Note: the PDK is modified. The flow below ran on ASAP7 with modified .lib files, in which the cells' delays, pin capacitances and power were randomly rescaled. The results are therefore not those of the original ASAP7. The other PDK files (.lef, .gds, wire RC) are unchanged.

===== src/rtl/lc2k_pkg.sv =====
// Shared LC2K core definitions: default datapath sizes, register/word types
// and the instruction opcode encodings used by decode.
package lc2k_pkg;

  localparam int LC2K_DATA_W   = 32;
  localparam int LC2K_NUM_REGS = 8;
  localparam int LC2K_ADDR_W   = $clog2(LC2K_NUM_REGS);

  typedef logic [LC2K_ADDR_W-1:0] reg_addr_t;
  typedef logic [LC2K_DATA_W-1:0] word_t;

  typedef enum logic [2:0] {
    OP_ADD  = 3'd0,
    OP_NOR  = 3'd1,
    OP_LW   = 3'd2,
    OP_SW   = 3'd3,
    OP_BEQ  = 3'd4,
    OP_JALR = 3'd5,
    OP_HALT = 3'd6,
    OP_NOOP = 3'd7
  } opcode_t;

endpackage


===== src/rtl/lc2k_scoreboard.sv =====
// Per-register busy bits tracking in-flight producers. Issue sets, writeback
// clears, and an issue on the same edge as a writeback to that register wins
// because it names the newer producer.
module lc2k_scoreboard
  import lc2k_pkg::*;
#(
  parameter int NUM_REGS = LC2K_NUM_REGS,
  parameter int ADDR_W   = $clog2(NUM_REGS),
  parameter int ZERO_REG = 0
) (
  input  logic                clk,
  input  logic                reset,
  input  logic                issue_en,
  input  logic [ADDR_W-1:0]   issue_addr,
  input  logic                wr_en,
  input  logic [ADDR_W-1:0]   wr_addr,
  output logic [NUM_REGS-1:0] busy,
  output logic                any_busy
);

  for (genvar r = 0; r < NUM_REGS; r++) begin : g_bit
    if (ZERO_REG != 0 && r == 0) begin : g_zero
      // hardwired zero register never has a producer
      assign busy[r] = 1'b0;
    end else begin : g_live
      // set on issue, clear on writeback; issue takes priority
      always_ff @(posedge clk) begin
        if (reset)
          busy[r] <= 1'b0;
        else if (issue_en && issue_addr == ADDR_W'(r))
          busy[r] <= 1'b1;
        else if (wr_en && wr_addr == ADDR_W'(r))
          busy[r] <= 1'b0;
      end
    end
  end

  assign any_busy = |busy;

endmodule


===== src/rtl/lc2k_regfile_sb.sv =====
// LC2K register file with busy scoreboard: two combinational read ports,
// one synchronous write port, a debug read port (never bypassed).
// Optional same-cycle write-to-read forwarding: LC2K_REGFILE_WRITE_BYPASS_EN.
module lc2k_regfile_sb
  import lc2k_pkg::*;
#(
  parameter int DATA_W   = LC2K_DATA_W,
  parameter int NUM_REGS = LC2K_NUM_REGS,
  parameter int ADDR_W   = $clog2(NUM_REGS),
  parameter int ZERO_REG = 0
) (
  input  logic              clk,
  input  logic              reset,
  input  logic [ADDR_W-1:0] rd_addr_a,
  input  logic [ADDR_W-1:0] rd_addr_b,
  output logic [DATA_W-1:0] rd_data_a,
  output logic [DATA_W-1:0] rd_data_b,
  output logic              busy_a,
  output logic              busy_b,
  input  logic              wr_en,
  input  logic [ADDR_W-1:0] wr_addr,
  input  logic [DATA_W-1:0] wr_data,
  input  logic              issue_en,
  input  logic [ADDR_W-1:0] issue_addr,
  input  logic [ADDR_W-1:0] dbg_addr,
  output logic [DATA_W-1:0] dbg_data,
  output logic              any_busy
);

  logic [NUM_REGS-1:0][DATA_W-1:0] rf;
  logic [NUM_REGS-1:0]             busy_vec;
  logic                            zero_a, zero_b, zero_dbg, zero_wr;

  assign zero_a   = (ZERO_REG != 0) && (rd_addr_a == '0);
  assign zero_b   = (ZERO_REG != 0) && (rd_addr_b == '0);
  assign zero_dbg = (ZERO_REG != 0) && (dbg_addr  == '0);
  assign zero_wr  = (ZERO_REG != 0) && (wr_addr   == '0);

  // register array: reset clears everything, writes to a hardwired r0 drop
  always_ff @(posedge clk) begin
    if (reset)
      rf <= '0;
    else if (wr_en && !zero_wr)
      rf[wr_addr] <= wr_data;
  end

  lc2k_scoreboard #(
    .NUM_REGS (NUM_REGS),
    .ADDR_W   (ADDR_W),
    .ZERO_REG (ZERO_REG)
  ) u_sb (
    .clk        (clk),
    .reset      (reset),
    .issue_en   (issue_en),
    .issue_addr (issue_addr),
    .wr_en      (wr_en),
    .wr_addr    (wr_addr),
    .busy       (busy_vec),
    .any_busy   (any_busy)
  );

  // read muxes, optionally forwarding the in-flight write
  always_comb begin
    rd_data_a = zero_a ? '0 : rf[rd_addr_a];
    rd_data_b = zero_b ? '0 : rf[rd_addr_b];
    busy_a    = busy_vec[rd_addr_a];
    busy_b    = busy_vec[rd_addr_b];
`ifdef LC2K_REGFILE_WRITE_BYPASS_EN
    // a forwarded value is ready unless a new producer issues this same cycle
    if (wr_en && rd_addr_a == wr_addr && !zero_a) begin
      rd_data_a = wr_data;
      busy_a    = issue_en && (issue_addr == wr_addr);
    end
    if (wr_en && rd_addr_b == wr_addr && !zero_b) begin
      rd_data_b = wr_data;
      busy_b    = issue_en && (issue_addr == wr_addr);
    end
`endif
  end

  // debug port always shows committed state
  assign dbg_data = zero_dbg ? '0 : rf[dbg_addr];

endmodule


===== config.mk =====
export PLATFORM = asap7
export DESIGN_NAME = lc2k_regfile_sb
export DESIGN_NICKNAME = d
export VERILOG_FILES = /design/src/rtl/lc2k_pkg.sv /design/src/rtl/lc2k_scoreboard.sv /design/src/rtl/lc2k_regfile_sb.sv
export SDC_FILE = /design/constraint.sdc
export NUM_CORES = 1
export LEC_CHECK = 0
export BUFFER_PORTS_ARGS = -buffer_cell BUFx2_ASAP7_75t_R
export CORE_MARGIN = 2.5
export CORE_UTILIZATION = 54
export CORNER = TC
export CTS_CLUSTER_SIZE = 20
export DETAILED_ROUTE_END_ITERATION = 16
export PLACE_DENSITY = 0.72
export SYNTH_ARGS = -nofsm -noshare
export SYNTH_HDL_FRONTEND = slang
export SYNTH_SLANG_ARGS = --single-unit
export TC_NLDM_LIB_FILES = /design/modified/asap7sc7p5t_AO_RVT_TT_nldm_211120.lib /design/modified/asap7sc7p5t_INVBUF_RVT_TT_nldm_220122.lib /design/modified/asap7sc7p5t_OA_RVT_TT_nldm_211120.lib /design/modified/asap7sc7p5t_SIMPLE_RVT_TT_nldm_211120.lib /design/modified/asap7sc7p5t_SEQ_RVT_TT_nldm_220123.lib

===== constraint.sdc =====
# times in ps, capacitances in fF
create_clock -name clk -period 201 [get_ports clk]
set_input_delay 10.05 -clock clk [delete_from_list [all_inputs] [get_ports clk]]
set_output_delay 10.05 -clock clk [all_outputs]
set_load 0.5 [all_outputs]

===== asap7_excerpts/config.mk =====
# Excerpt of asap7/config.mk
# A value set with ?= is a default, which the design's own settings replace.
export DONT_USE_CELLS          = *x1p*_ASAP7* *xp*_ASAP7*
export DONT_USE_CELLS          += SDF* ICG*
export IO_PLACER_H             ?= M4
export IO_PLACER_V             ?= M5
export PLACE_DENSITY ?= 0.60
export MIN_ROUTING_LAYER       ?= M2
export MIN_CLK_ROUTING_LAYER   ?= M4
export MAX_ROUTING_LAYER       ?= M7

===== asap7_excerpts/tech.lef =====
# Excerpt of asap7/lef/asap7_tech_1x_201209.lef
LAYER M2
  TYPE ROUTING ;
  DIRECTION HORIZONTAL ;
  WIDTH 0.018 ;
  PITCH 0.045 0.036 ;
END M2
LAYER M3
  TYPE ROUTING ;
  DIRECTION VERTICAL ;
  PITCH 0.036 ;
  WIDTH 0.018 ;
END M3
LAYER M4
  TYPE ROUTING ;
  DIRECTION HORIZONTAL ;
  PITCH 0.048 ;
  WIDTH 0.024 ;
END M4
LAYER M5
  TYPE ROUTING ;
  DIRECTION VERTICAL ;
  PITCH 0.048 ;
  WIDTH 0.024 ;
END M5
LAYER M6
  TYPE ROUTING ;
  DIRECTION HORIZONTAL ;
  PITCH 0.064 ;
  WIDTH 0.032 ;
END M6
LAYER M7
  TYPE ROUTING ;
  DIRECTION VERTICAL ;
  PITCH 0.064 ;
  WIDTH 0.032 ;
  TYPE ROUTING ;
  DIRECTION VERTICAL ;
END M7
# Excerpt of asap7/lef/asap7sc7p5t_28_R_1x_220121a.lef
SITE asap7sc7p5t
  CLASS CORE ;
  SIZE 0.054 BY 0.270 ;
END asap7sc7p5t

===== asap7_excerpts/setRC.tcl =====
# Excerpt of asap7/setRC.tcl
# Resistance in kohm and capacitance in fF, per um of wire. Final timing uses extracted values instead.
set_layer_rc -layer M2 -resistance 4.62311E-02 -capacitance 1.84542E-01
set_layer_rc -layer M3 -resistance 3.63251E-02 -capacitance 1.53955E-01
set_layer_rc -layer M4 -resistance 2.03083E-02 -capacitance 1.89434E-01
set_layer_rc -layer M5 -resistance 1.93005E-02 -capacitance 1.71593E-01
set_layer_rc -layer M6 -resistance 1.18619E-02 -capacitance 1.76146E-01
set_layer_rc -layer M7 -resistance 1.25311E-02 -capacitance 1.47030E-01
set_wire_rc -signal -resistance 3.23151E-02 -capacitance 1.73323E-01
set_wire_rc -clock -resistance 5.13971E-02 -capacitance 1.44549E-01

===== asap7_excerpts/modified/cells.lib =====
/* Modified .lib (not the original ASAP7 values) */
/* An excerpt, not the whole library; the values are the modified ones that the flow read. Cells:
   for some kinds of gate, the type with the most instances after synthesis (run 1). It also covers
   part of the worst setup path after synthesis (run 1). Delay tables are given for some arcs of
   that path, cut to the rows and columns near its slews and loads. Of an arc's conditions, only
   those that set its delay on the path are kept. Further tables are examples, with their first few
   index points only. Units and nominal conditions, the same in each file, are given once.
   Everything else is left out. */
/* /design/modified/asap7sc7p5t_AO_RVT_TT_nldm_211120.lib (modified) */
library (asap7sc7p5t_AO_RVT_TT_nldm_211120) {
  delay_model : table_lookup;
  capacitive_load_unit (1,ff);
  leakage_power_unit : "1pW";
  time_unit : "1ps";
  voltage_unit : "1V";
  nom_voltage : 0.7;
  lu_table_template (delay_template_7x7_x1) {
    variable_1 : input_net_transition;
    variable_2 : total_output_net_capacitance;
  }
  cell (AO32x1_ASAP7_75t_R) {
    area : 0.11664;
    leakage_power () {
      value : 88.0215;
    }
    pin (Y) {
      direction : output;
      function : "(A1 * A2 * A3) + (B1 * B2)";
      max_capacitance : 46.08;
      timing () {
        related_pin : "A1";
        timing_sense : positive_unate;
        timing_type : combinational;
        cell_rise (delay_template_7x7_x1) {
          index_1 ("5, 10");
          index_2 ("0.72, 1.44, 2.88");
          values ( \
            "18.1024, 21.1047, 26.365", \
            "19.1603, 22.2066, 27.4649" \
          );
        }
      }
    }
    pin (A1) {
      direction : input;
      capacitance : 0.537567;
    }
    pin (A2) {
      direction : input;
      capacitance : 0.446053;
    }
    pin (A3) {
      direction : input;
      capacitance : 0.4979;
    }
    pin (B1) {
      direction : input;
      capacitance : 0.474065;
    }
    pin (B2) {
      direction : input;
      capacitance : 0.429212;
    }
  }
}
/* /design/modified/asap7sc7p5t_INVBUF_RVT_TT_nldm_220122.lib (modified) */
library (asap7sc7p5t_INVBUF_RVT_TT_nldm_211120) {
  lu_table_template (delay_template_7x7_x1) {
    variable_1 : input_net_transition;
    variable_2 : total_output_net_capacitance;
  }
  cell (BUFx2_ASAP7_75t_R) {
    area : 0.0729;
    leakage_power () {
      value : 125.512;
    }
    pin (Y) {
      direction : output;
      function : "A";
      max_capacitance : 92.16;
    }
    pin (A) {
      direction : input;
      capacitance : 0.55565;
    }
  }
  cell (BUFx3_ASAP7_75t_R) {
    area : 0.08748;
    pin (Y) {
      direction : output;
      function : "A";
      max_capacitance : 92.16;
      timing () {
        related_pin : "A";
        timing_sense : positive_unate;
        timing_type : combinational;
        cell_fall (delay_template_7x7_x1) {
          index_1 ("10, 20");
          index_2 ("5.76, 11.52");
          values ( \
            "26.2695, 33.4759", \
            "30.2106, 37.2342" \
          );
        }
      }
    }
    pin (A) {
      direction : input;
      capacitance : 0.654774;
    }
  }
  cell (BUFx6f_ASAP7_75t_R) {
    area : 0.1458;
    pin (Y) {
      direction : output;
      function : "A";
      max_capacitance : 184.32;
      timing () {
        related_pin : "A";
        timing_sense : positive_unate;
        timing_type : combinational;
        cell_fall (delay_template_7x7_x1) {
          index_1 ("20, 40, 80");
          index_2 ("2.88, 5.76, 11.52, 23.04");
          values ( \
            "22.9612, 25.3572, 29.4264, 36.6684", \
            "29.4556, 31.9705, 36.1811, 43.4824", \
            "38.4248, 41.1624, 45.5487, 53.0391" \
          );
        }
      }
    }
    pin (A) {
      direction : input;
      capacitance : 1.25098;
    }
  }
  cell (INVx1_ASAP7_75t_R) {
    area : 0.04374;
    leakage_power () {
      value : 31.2069;
    }
    pin (Y) {
      direction : output;
      function : "!A";
      max_capacitance : 46.08;
    }
    pin (A) {
      direction : input;
      capacitance : 0.762511;
    }
  }
  cell (INVx2_ASAP7_75t_R) {
    area : 0.05832;
    pin (Y) {
      direction : output;
      function : "!A";
      max_capacitance : 92.16;
      timing () {
        related_pin : "A";
        timing_sense : negative_unate;
        timing_type : combinational;
        cell_fall (delay_template_7x7_x1) {
          index_1 ("5, 10");
          index_2 ("1.44, 2.88, 5.76");
          values ( \
            "7.78516, 11.0454, 17.4759", \
            "9.94123, 13.3815, 19.7325" \
          );
        }
      }
    }
    pin (A) {
      direction : input;
      capacitance : 1.46716;
    }
  }
}
/* /design/modified/asap7sc7p5t_OA_RVT_TT_nldm_211120.lib (modified) */
library (asap7sc7p5t_OA_RVT_TT_nldm_211120) {
  lu_table_template (delay_template_7x7_x1) {
    variable_1 : input_net_transition;
    variable_2 : total_output_net_capacitance;
  }
  power_lut_template (power_template_7x7_x1) {
    variable_1 : input_transition_time;
    variable_2 : total_output_net_capacitance;
  }
  cell (OA211x2_ASAP7_75t_R) {
    area : 0.11664;
    leakage_power () {
      value : 150.524;
    }
    pin (Y) {
      direction : output;
      function : "(A1 * B * C) + (A2 * B * C)";
      max_capacitance : 92.16;
      timing () {
        related_pin : "B";
        timing_sense : positive_unate;
        timing_type : combinational;
        when : "(A1 * !A2 * C)";
        cell_rise (delay_template_7x7_x1) {
          index_1 ("5, 10, 20");
          index_2 ("1.44, 2.88, 5.76");
          values ( \
            "21.2366, 24.5122, 29.9779", \
            "22.2461, 25.5183, 30.987", \
            "24.1356, 27.4062, 32.8695" \
          );
        }
      }
      internal_power () {
        related_pin : "C";
        when : "(!A1 * A2 * B)";
        rise_power (power_template_7x7_x1) {
          index_1 ("5, 10, 20");
          index_2 ("1.44, 2.88, 5.76");
          values ( \
            "0.198872, 0.205404, 0.21375", \
            "0.196789, 0.203468, 0.212388", \
            "0.195305, 0.201472, 0.209856" \
          );
        }
      }
    }
    pin (A1) {
      direction : input;
      capacitance : 0.512497;
    }
    pin (A2) {
      direction : input;
      capacitance : 0.542753;
    }
    pin (B) {
      direction : input;
      capacitance : 0.413503;
    }
    pin (C) {
      direction : input;
      capacitance : 0.424677;
    }
  }
}
/* /design/modified/asap7sc7p5t_SIMPLE_RVT_TT_nldm_211120.lib (modified) */
library (asap7sc7p5t_SIMPLE_RVT_TT_nldm_211120) {
  lu_table_template (delay_template_7x7_x1) {
    variable_1 : input_net_transition;
    variable_2 : total_output_net_capacitance;
  }
  power_lut_template (power_template_7x7_x1) {
    variable_1 : input_transition_time;
    variable_2 : total_output_net_capacitance;
  }
  cell (AND2x2_ASAP7_75t_R) {
    area : 0.08748;
    leakage_power () {
      value : 115.335;
    }
    pin (Y) {
      direction : output;
      function : "(A * B)";
      max_capacitance : 92.16;
      timing () {
        related_pin : "A";
        timing_sense : positive_unate;
        timing_type : combinational;
        cell_rise (delay_template_7x7_x1) {
          index_1 ("5, 10, 20");
          index_2 ("1.44, 2.88, 5.76");
          values ( \
            "19.033, 22.5426, 28.6403", \
            "20.2194, 23.7184, 29.8396", \
            "22.4805, 25.9736, 32.0792" \
          );
        }
      }
    }
    pin (A) {
      direction : input;
      capacitance : 0.536492;
    }
    pin (B) {
      direction : input;
      capacitance : 0.584217;
    }
  }
  cell (NAND2x1_ASAP7_75t_R) {
    area : 0.08748;
    leakage_power () {
      value : 93.9726;
    }
    pin (Y) {
      direction : output;
      function : "(!A) + (!B)";
      max_capacitance : 46.08;
      timing () {
        related_pin : "B";
        timing_sense : negative_unate;
        timing_type : combinational;
        cell_rise (delay_template_7x7_x1) {
          index_1 ("10, 20");
          index_2 ("0.72, 1.44");
          values ( \
            "11.8895, 15.4073", \
            "15.5708, 19.6325" \
          );
        }
      }
      internal_power () {
        related_pin : "B";
        rise_power (power_template_7x7_x1) {
          index_1 ("5, 10, 20");
          index_2 ("0.72, 1.44, 2.88");
          values ( \
            "0.182261, 0.189512, 0.195384", \
            "0.175091, 0.180771, 0.187342", \
            "0.167998, 0.17232, 0.178867" \
          );
        }
      }
    }
    pin (A) {
      direction : input;
      capacitance : 0.92087;
    }
    pin (B) {
      direction : input;
      capacitance : 0.921008;
    }
  }
  cell (NOR2x2_ASAP7_75t_R) {
    area : 0.1458;
    leakage_power () {
      value : 103.399;
    }
    pin (Y) {
      direction : output;
      function : "(!A * !B)";
      max_capacitance : 92.16;
      timing () {
        related_pin : "A";
        timing_sense : negative_unate;
        timing_type : combinational;
        cell_rise (delay_template_7x7_x1) {
          index_1 ("5, 10, 20");
          index_2 ("1.44, 2.88, 5.76");
          values ( \
            "13.5716, 17.734, 25.9235", \
            "15.7419, 19.9313, 28.1616", \
            "19.1654, 23.8447, 32.1372" \
          );
        }
      }
    }
    pin (A) {
      direction : input;
      capacitance : 2.10456;
    }
    pin (B) {
      direction : input;
      capacitance : 2.2354;
    }
  }
  cell (OR4x1_ASAP7_75t_R) {
    area : 0.10206;
    leakage_power () {
      value : 58.6258;
    }
    pin (Y) {
      direction : output;
      function : "(A) + (B) + (C) + (D)";
      max_capacitance : 46.08;
      timing () {
        related_pin : "C";
        timing_sense : positive_unate;
        timing_type : combinational;
        cell_fall (delay_template_7x7_x1) {
          index_1 ("5, 10, 20");
          index_2 ("0.72, 1.44, 2.88");
          values ( \
            "34.1744, 38.0351, 44.3204", \
            "35.171, 39.0382, 45.3146", \
            "37.0915, 40.9731, 47.2326" \
          );
        }
      }
    }
    pin (A) {
      direction : input;
      capacitance : 0.667716;
    }
    pin (B) {
      direction : input;
      capacitance : 0.618078;
    }
    pin (C) {
      direction : input;
      capacitance : 0.61351;
    }
    pin (D) {
      direction : input;
      capacitance : 0.6353;
    }
  }
}
/* /design/modified/asap7sc7p5t_SEQ_RVT_TT_nldm_220123.lib (modified) */
library (asap7sc7p5t_SEQ_RVT_TT_nldm_220123) {
  lu_table_template (delay_template_7x7) {
    variable_1 : input_net_transition;
    variable_2 : total_output_net_capacitance;
  }
  power_lut_template (passive_power_template_7x1) {
    variable_1 : input_transition_time;
  }
  cell (DFFHQNx1_ASAP7_75t_R) {
    area : 0.2916;
    leakage_power () {
      value : 158.519;
    }
    pin (QN) {
      direction : output;
      function : "IQN";
      max_capacitance : 46.08;
      timing () {
        related_pin : "CLK";
        timing_sense : non_unate;
        timing_type : rising_edge;
        cell_rise (delay_template_7x7) {
          index_1 ("5, 10, 20");
          index_2 ("0.72, 1.44, 2.88");
          values ( \
            "46.4167, 51.2409, 59.098", \
            "48.1252, 52.9548, 60.8135", \
            "51.3509, 56.1819, 64.0397" \
          );
        }
      }
    }
    pin (CLK) {
      direction : input;
      capacitance : 0.517462;
      internal_power () {
        when : "(!D * !QN)";
        fall_power (passive_power_template_7x1) {
          index_1 ("5, 10");
          values ( \
            "0.533668, 0.530477" \
          );
        }
      }
    }
    pin (D) {
      direction : input;
      capacitance : 0.609116;
    }
    ff (IQN,IQNN) {
      clocked_on : "CLK";
      next_state : "!D";
    }
  }
}

The following results are with the modified .lib, not the original.
Word level (Yosys, flattened, before mapping) --
Index checks and enable logic that the tools add are counted.
Word-level totals: input port bits 51, register bits 264
Operators by class: reductions and logical operators 28, muxes and demuxes 29, order comparisons 5, eq/ne operators 14
Operators with widths (count):
- 32-bit binary-select mux with 3-bit select | 3
- 256-bit bitwise mux | 1
- 32-bit 2-to-1 mux | 4
- 32-bit demux with 3-bit select | 1
- 3-bit == test, second input constant | 8
- 1-bit 2-to-1 mux | 18
- 1-bit logical AND | 17
- 3-bit by 4-bit less-than comparator with 1-bit output, second input constant | 4
- 2-bit nonzero test | 8
- 3-bit by 2-bit == test with 1-bit output, second input constant | 4
- 8-bit OR reduction | 1
- 1-bit binary-select mux with 3-bit select | 2
- 3-bit by 1-bit == test with 1-bit output, second input constant | 2
- 3-bit logical NOT | 2
- 3-bit by 1-bit >= comparator with 1-bit output, second input constant | 1

Depth between registers and ports, before layout --
Gate-level depths: netlist (run 1).
depth in word-level cells 5, depth in mapped cells 6, gate-level depth less buffers 4

By module --
From an unflattened synthesis (run 1), not the netlist that was laid out.
Unflattened totals: cell total of the unflattened synthesis 2147, area, all modules 253.182 um^2
Modules (own cells, without submodules):
- lc2k_regfile_sb | times used 1, area an instance 246.256 um^2, cells each 2085
- lc2k_scoreboard | times used 1, area an instance 6.926 um^2, cells each 62

Worst setup path after synthesis (run 1) --
Ideal clock, no wire load.
path type input to register, start point in wr_en, end point reg rf[13] in the netlist's numbering, path slack 31.5 ps, arrival time 152.1 ps, buffers on the path 2, data required time 183.6 ps, stages 6, cells stage by stage INVx2 > OR4x1 > BUFx3 > BUFx6f > NAND2x1 > OA211x2
RTL lines:
- from (decl) | RTL line lc2k_regfile_sb.sv:20 | input logic wr_en,
- to (signal, indexed assignment) | RTL line lc2k_regfile_sb.sv:44 | rf[wr_addr] <= wr_data;
- to (decl) | RTL line lc2k_regfile_sb.sv:30 | logic [NUM_REGS-1:0][DATA_W-1:0] rf;

Worst setup path after layout (run 1) --
start point reg u_sb.busy[1], end point out any_busy
Between the ends: word-level cells in the longest chain between the ends 1
Ends and longest elaborated chain:
- from (decl) | RTL line lc2k_scoreboard.sv:17 | output logic [NUM_REGS-1:0] busy,
- from (signal, indexed assignment) | RTL line lc2k_scoreboard.sv:29 | busy[r] <= 1'b0;
- from (signal, indexed assignment) | RTL line lc2k_scoreboard.sv:31 | busy[r] <= 1'b1;
- from (signal, indexed assignment) | RTL line lc2k_scoreboard.sv:33 | busy[r] <= 1'b0;
- 8-bit OR reduction | RTL line lc2k_scoreboard.sv:38 | assign any_busy = |busy;
- to (decl) | RTL line lc2k_regfile_sb.sv:27 | output logic any_busy
Every way passes these cells.

Cells and area after synthesis (run 1), for the excerpt's cell types --
Cells by type:
- NAND2x1 | count 652, total area 57.037 um^2
- OA211x2 | count 648, total area 75.583 um^2
- DFFHQNx1 | count 264, total area 76.982 um^2
- INVx1 | count 142, total area 6.211 um^2
- BUFx2 | count 137, total area 9.987 um^2
- OR4x1 | count 101, total area 10.308 um^2
- BUFx3 | count 49, total area 4.287 um^2
- BUFx6f | count 17, total area 2.479 um^2
- AND2x2 | count 16, total area 1.400 um^2
- AO32x1 | count 5, total area 0.583 um^2
- INVx2 | count 5, total area 0.292 um^2
- NOR2x2 | count 4, total area 0.583 um^2
- other types (7) | count 19, total area 1.852 um^2
- all cells | count 2059, total area 247.583 um^2

Slew, load and delay along the worst setup path after synthesis (run 1) --
Ideal clock, no wire load.
Start of the path: path type input to register, arrival at the input port 10.0 ps
Arc by arc:
- INVx2 | pins A -> Y, transitions rise -> fall, input slew 0.0 ps, load 2.50 fF, cell delay 7.9 ps
- OR4x1 | pins C -> Y, transitions fall -> fall, input slew 12.0 ps, load 1.21 fF, cell delay 38.2 ps
- BUFx3 | pins A -> Y, transitions fall -> fall, input slew 16.7 ps, load 8.33 fF, cell delay 32.1 ps
- BUFx6f | pins A -> Y, transitions fall -> fall, input slew 25.0 ps, load 9.21 fF, cell delay 29.5 ps
- NAND2x1 | pins B -> Y, transitions fall -> rise, input slew 16.7 ps, load 0.41 fF, cell delay 12.7 ps
- OA211x2 | pins B -> Y, transitions rise -> rise, input slew 17.5 ps, load 0.61 fF, cell delay 21.8 ps
End of the path: arrival time 152.1 ps, data required time 183.6 ps, path slack 31.5 ps

The following results are with the modified .lib, not the original.
==> flow_summary.yaml, run 1 <==
setup_path:
  worstPathArrival_ps: 277
  required_ps: 191
  worst-path-max-fanout: 4
  start_kind: "register"
  critPathKind: "reg2out"
  cp-end-kind: "output pin"
place:
  placed_cell_area_um2: 262
  finalWeightedCongestion: 0.591
  hpwlAfterDp_um: 4690
  port-buffer-count: 149
  dp_cells: 2276
global_route:
  gr-total-overflow: 0
  grt_util_all_layers: 0.114
  grt_pass1_vias: 19000
  grt_max_degree: 84
  grt_pass1_wl_um: 10400
clock_network:
  clkSlewWorstSetupHoldPaths_ps: 21
  htree_levels: 1
  cts.path.max_buffers: 3
  cts_tree: "built"
  clk_latency_ps: 93
  cts_buffers: 17
  clock_sinks: 264
  cts.root.buffer_cell: "BUFx8"
final_layout:
  final_cell_area_um2: 292
  final_cell_mix: "652 x NAND2x1, 648 x OA211x2, 270 x BUFx3, 264 x DFFHQNx1, 194 x BUFx2"
  antenna_cells: 0
  nNetsFinal: 2468
  final_common_cell: "NAND2x1"
  regArea_um2: 77.0
  drive_above_1_share: 0.525
  nFillCells: 2323
  stdcell_count: 2576
  syn_to_final_growth_pct: 18.1
  multi_input_area_um2: 147
sta:
  max_freq_ghz: 3.48
  slew_headroom: 0.642
  fin_tns_setup_ps: -7512
  fin_ws_ps: -86.0
  fin_crit_sh: 1.43
  skew_ps: 0
  finalHoldViolations: 0
  setup_viol_count_final: 100
  tightest_slew_ps: 115
  finalMaxSlewViolations: 0
  period_needed_ps: 287
  rsz0062_at_grt: "yes"
yosys:
  avgSynthCellArea_um2: 0.120
  yosysWarningCount: 1
  synth_area_um2: 248
  synthCells: 2059
  ys_ff_latch: 264
  seq_area_frac_synth: 0.311
  synth_cell_types: 19
  synthesis.nets: 2110
floorplanning:
  ios: 150
  die_h_um: 26.4
  coreArea_um2: 449
  start_util: 0.551
  dieArea_um2: 698
  die_w_um: 26.4
  fp-row-count: 78
drt:
  first_iter_violations: 714
  post_drt_wl_per_cell_um: 2.73
  wl_m3_um: 3620
  drc: 0
  wirelength_um: 7030
  via_per_inst: 8.51
  vias: 21900
  wl_m4_um: 843
  drtAntennaViolNets: 0
  dr.pass1.iters: 4
  drt-m2-wl_um: 2360
power_and_ir_drop:
  ir_drop_mv: 7.86
  fin_total_pwr_w: 0.00387
  powerDensity_nw_per_um2: 13200
  p_leak_nw: 266
run_status:
  status: "finished, violations left"
  failed_checks: "negative setup slack"
run:
  timing.max_cap.violations: 0
hold_path:
  min_path_type: "in2reg"
==> area by class of cell <==
cell class              instances  share of cell area
flip-flops and latches        264               0.263
clock inverters                 1            0.000349
inverters                     147              0.0237
repair buffers                546               0.175
multi-input cells            1441               0.503
clock buffers                  21              0.0196
well taps                     156              0.0156
==> sequential cells by signal (all words and copies together) (netlist names) <==
name,cells
rf,256
u_sb.busy,8
==> metal layers <==
layer | vias up | share of wire | GRT usage
M1 | 8069 | - | -
M2 | 12000 | 0.34 | 0.251
M3 | 1732 | 0.51 | 0.249
M4 | 177 | 0.12 | 0.0245
M5 | 2 | 0.029 | 0.0202
M6 | 0 | 0.00014 | 0
M7 | - | 0 | 0
==> critical path: stages (launching register included) <==
cell,delay [ps]
DFFHQNx1,69
AND4x1,36
AND5x1,38
INVx1,15
BUFx3,21
==> worst paths after layout <==
kind | depth (start not counted) | slack [ps] | end | from
worst max-delay path | 4 | -86 | any_busy | u_sb.busy[1]$_SDFFE_PP0P_
worst max register to register | 7 | -4 | u_sb.busy[3]$_SDFFE_PP0P_ | u_sb.busy[3]$_SDFFE_PP0P_
worst min register to register | 2 | 78 | rf[131]$_SDFFE_PP0P_ | rf[131]$_SDFFE_PP0P_
worst min-delay path | 5 | 6 | rf[158]$_SDFFE_PP0P_ | wr_data[30]
==> stage by stage <==
step	setup WS, ps	hold slack [ps]	util
floorplan	31.5	23.4	-
global placement	-27.2	51.6	0.584
detailed placement	-27.8	51.8	0.584
CTS	-88.0	1.11	0.645
global route	-92.6	3.63	0.651
finish	-86.0	6.25	0.651
==> synthesized netlist by cell type <==
cell | count | area (um^2)
AND5x1 | 1 | 0.117
BUFx4f | 4 | 0.467
NOR2x2 | 4 | 0.583
INVx1 | 142 | 6.21
AO21x1 | 3 | 0.262
AO32x1 | 5 | 0.583
AND4x1 | 3 | 0.306
OR4x1 | 101 | 10.3
NOR2x1 | 3 | 0.262
OR2x2 | 1 | 0.0875
INVx2 | 5 | 0.292
OA211x2 | 648 | 75.6
AND2x2 | 16 | 1.40
OR3x1 | 4 | 0.350
BUFx3 | 49 | 4.29
BUFx2 | 137 | 9.99
BUFx6f | 17 | 2.48
DFFHQNx1 | 264 | 77.0
NAND2x1 | 652 | 57.0
==> logic make-up after synthesis <==
| family | after synthesis | synth area share |
|---|---|---|
| simple gates | 785 | 0.285 |
| buf+inv | 354 | 0.0958 |
| compound gates | 656 | 0.309 |
| flops | 264 | 0.311 |
==> report_power, final <==
| part | total, W | switching, W | internal (W) |
|---|---|---|---|
| combinational | 0.000955 | 0.000424 | 0.000531 |
| sequential | 0.00158 | 0.0000645 | 0.00152 |
| clock | 0.00133 | 0.000586 | 0.000745 |
| total | 0.00387 | 0.00107 | 0.00279 |
==> repair_timing <==
item / CTS / global route
endpoints found under the hold margin: 264 / 1
gates resized for setup: 109 / 20
pin swaps: 587 / 239
setup endpoints to repair: 99 / 99
setup buffers: 109 / 22
hold buffers: 146 / 1
No activity file was read; power rests on OpenSTA's default activity.
==> run 2, diff against run 1 <==
--- a/config.mk
+++ b/config.mk
@@ -6,6 +6,8 @@
 export NUM_CORES = 1
 export LEC_CHECK = 0
 export BUFFER_PORTS_ARGS = -buffer_cell BUFx2_ASAP7_75t_R
+export CAP_MARGIN = 0
+export CORE_ASPECT_RATIO = 2
 export CORE_MARGIN = 2.5
 export CORE_UTILIZATION = 54
 export CORNER = TC
The following results are with the modified .lib, not the original.
==> run 2 against run 1 <==
Compared with the run above:
- the run still ends with negative setup slack unresolved
- register-to-register slack gained 13 ps
- hold slack lost 0.93 ps
- highest routed layer is now M5
- power is 1.7% lower
- critical endpoint is now rd_data_b[6]
- clock power decreased by 5%
==> flow_summary.yaml, run 2 (synthesis results as in run 1) <==
run_status:
  status: "finished, violations left"
  failed_checks: "negative setup slack"
setup_path:
  cp-end-kind: "output pin"
  worstPathArrival_ps: 277
  start_kind: "register"
  worst-path-max-fanout: 4
  critPathKind: "reg2out"
  required_ps: 191
  critical_path_buf_inv_count: 1
  path_delay_family: "flip-flops"
  path_cells: "NAND2x1, OA211x2, OR4x1, BUFx3"
  crit_path_max_incr_delay_ps: 71
  critPathSlowestCell: "DFFHQNx1"
floorplanning:
  dieArea_um2: 711
  ios: 150
  start_util: 0.548
  die_w_um: 20.1
  die_h_um: 35.3
  fp-row-count: 111
  coreArea_um2: 452
clock_network:
  cts_buffers: 17
  clkSlewWorstSetupHoldPaths_ps: 20
  clk_latency_ps: 95
  cts.path.max_buffers: 3
  cts.root.buffer_cell: "BUFx8"
  htree_levels: 1
  clock_sinks: 264
  cts_tree: "built"
drt:
  post_drt_wl_per_cell_um: 2.70
  first_iter_violations: 590
  drc: 0
  vias: 21900
  dr.pass1.iters: 4
  wirelength_um: 7090
  drtAntennaViolNets: 0
  via_per_inst: 8.36
sta:
  fin_tns_setup_ps: -7502
  finalHoldViolations: 0
  slew_headroom: 0.646
  tightest_slew_ps: 113
  max_freq_ghz: 3.48
  fin_ws_ps: -86.2
  setup_viol_count_final: 99
  skew_ps: 0
  fin_crit_sh: 1.43
  finalMaxSlewViolations: 0
  rsz0062_at_grt: "yes"
  period_needed_ps: 287
global_route:
  gr-total-overflow: 0
  gr-usage-m2: 0.251
  m3_usage: 0.246
  grt_max_degree: 75
  m4_usage: 0.0337
  grt_pass1_wl_um: 10600
  grt_pass1_vias: 19300
  grt_util_all_layers: 0.114
  grt-busiest-layer: "M2"
final_layout:
  largest_reg_flops: 256
  final_common_cell: "NAND2x1"
  stdcell_count: 2625
  nNetsFinal: 2453
  reg.largest.list: "rf: 256 flops, u_sb.busy: 8 flops"
  syn_to_final_growth_pct: 18.3
  final_cell_mix: "652 x NAND2x1, 648 x OA211x2, 265 x BUFx3, 264 x DFFHQNx1, 190 x BUFx2"
  drive_above_1_share: 0.520
  top_register: "rf"
  antenna_cells: 0
place:
  finalWeightedCongestion: 0.595
  dp_cells: 2329
  hpwlAfterDp_um: 4610
  port-buffer-count: 149
hold_path:
  min_path_type: "in2reg"
power_and_ir_drop:
  ir_drop_mv: 7.12
  p_leak_nw: 263
  powerDensity_nw_per_um2: 13000
run:
  timing.max_cap.violations: 0
run 2: cell types whose count changed in the layout (fill, tap and decap cells not counted):
| cell | change |
|---|---|
| BUFx4f | +1 |
| INVx5 | -1 |
| BUFx3 | -5 |
| BUFx2 | -4 |
| INVx1 | +3 |
| BUFx6f | -11 |
| BUFx24 | +1 |
| INVx2 | -3 |
| BUFx10 | +1 |
| CKINVDCx8 | +1 |
run 2: final timing paths:
| path | start | endpoint | slack (ps) | depth (start not counted) |
|---|---|---|---|---|
| hold / removal | issue_en | u_sb.busy[6]$_SDFFE_PP0P_ | 5 | 6 |
| setup / recovery | rf[102]$_SDFFE_PP0P_ | rd_data_b[6] | -86 | 4 |
| setup reg to reg | u_sb.busy[1]$_SDFFE_PP0P_ | u_sb.busy[1]$_SDFFE_PP0P_ | 9 | 6 |
| hold reg to reg | rf[18]$_SDFFE_PP0P_ | rf[18]$_SDFFE_PP0P_ | 77 | 2 |
run 2: power by group:
part           internal [W]  switching [W]  total, W
sequential          0.00152      0.0000636   0.00158
clock              0.000685       0.000583   0.00127
combinational      0.000527       0.000425  0.000952
total               0.00273        0.00107   0.00380
run 2: routing by layer:
metal,wire [um],up-vias
M1,-,8037
M2,2330,12000
M3,3570,1764
M4,1030,149
M5,157,0
M6,0,0
M7,0,-
run 2: through the flow:
step	area, um^2	power, W	hold slack (ps)	setup WS, ps	utilization
finish	293	0.00380	5.32	-86.2	0.648
CTS	291	0.00380	2.03	-85.5	0.645
floorplan	248	0.00219	23.4	31.5	-
global placement	263	0.00243	51.3	-28.6	0.583
global route	293	0.00388	3.84	-91.9	0.648
detailed placement	263	0.00244	51.4	-28.8	0.583
run 2: timing repair:
item                                   4_1_cts  5_1_grt
endpoints found under the hold margin      264        0
pin swaps                                  518      255
hold buffers                               143        0
setup endpoints to repair                   99       99
gates resized for setup                    107       16
setup buffers                              117       16
run 2: tightest hold or removal path, stage by stage:
cell and delay (ps):
BUFx2 16, BUFx2 18, BUFx2 23, AND4x1 18, AO21x1 13, AND2x2 17
run 2: area by class of cell:
cell class,instances,area [um^2]
Inverter,147,6.90
Fill cell,2384,159
Tap cell,222,6.47
Timing Repair Buffer,531,50.0
Clock buffer,19,5.25
Clock inverter,1,0.321
Sequential cell,264,77.0
Multi-Input combinational cell,1441,147
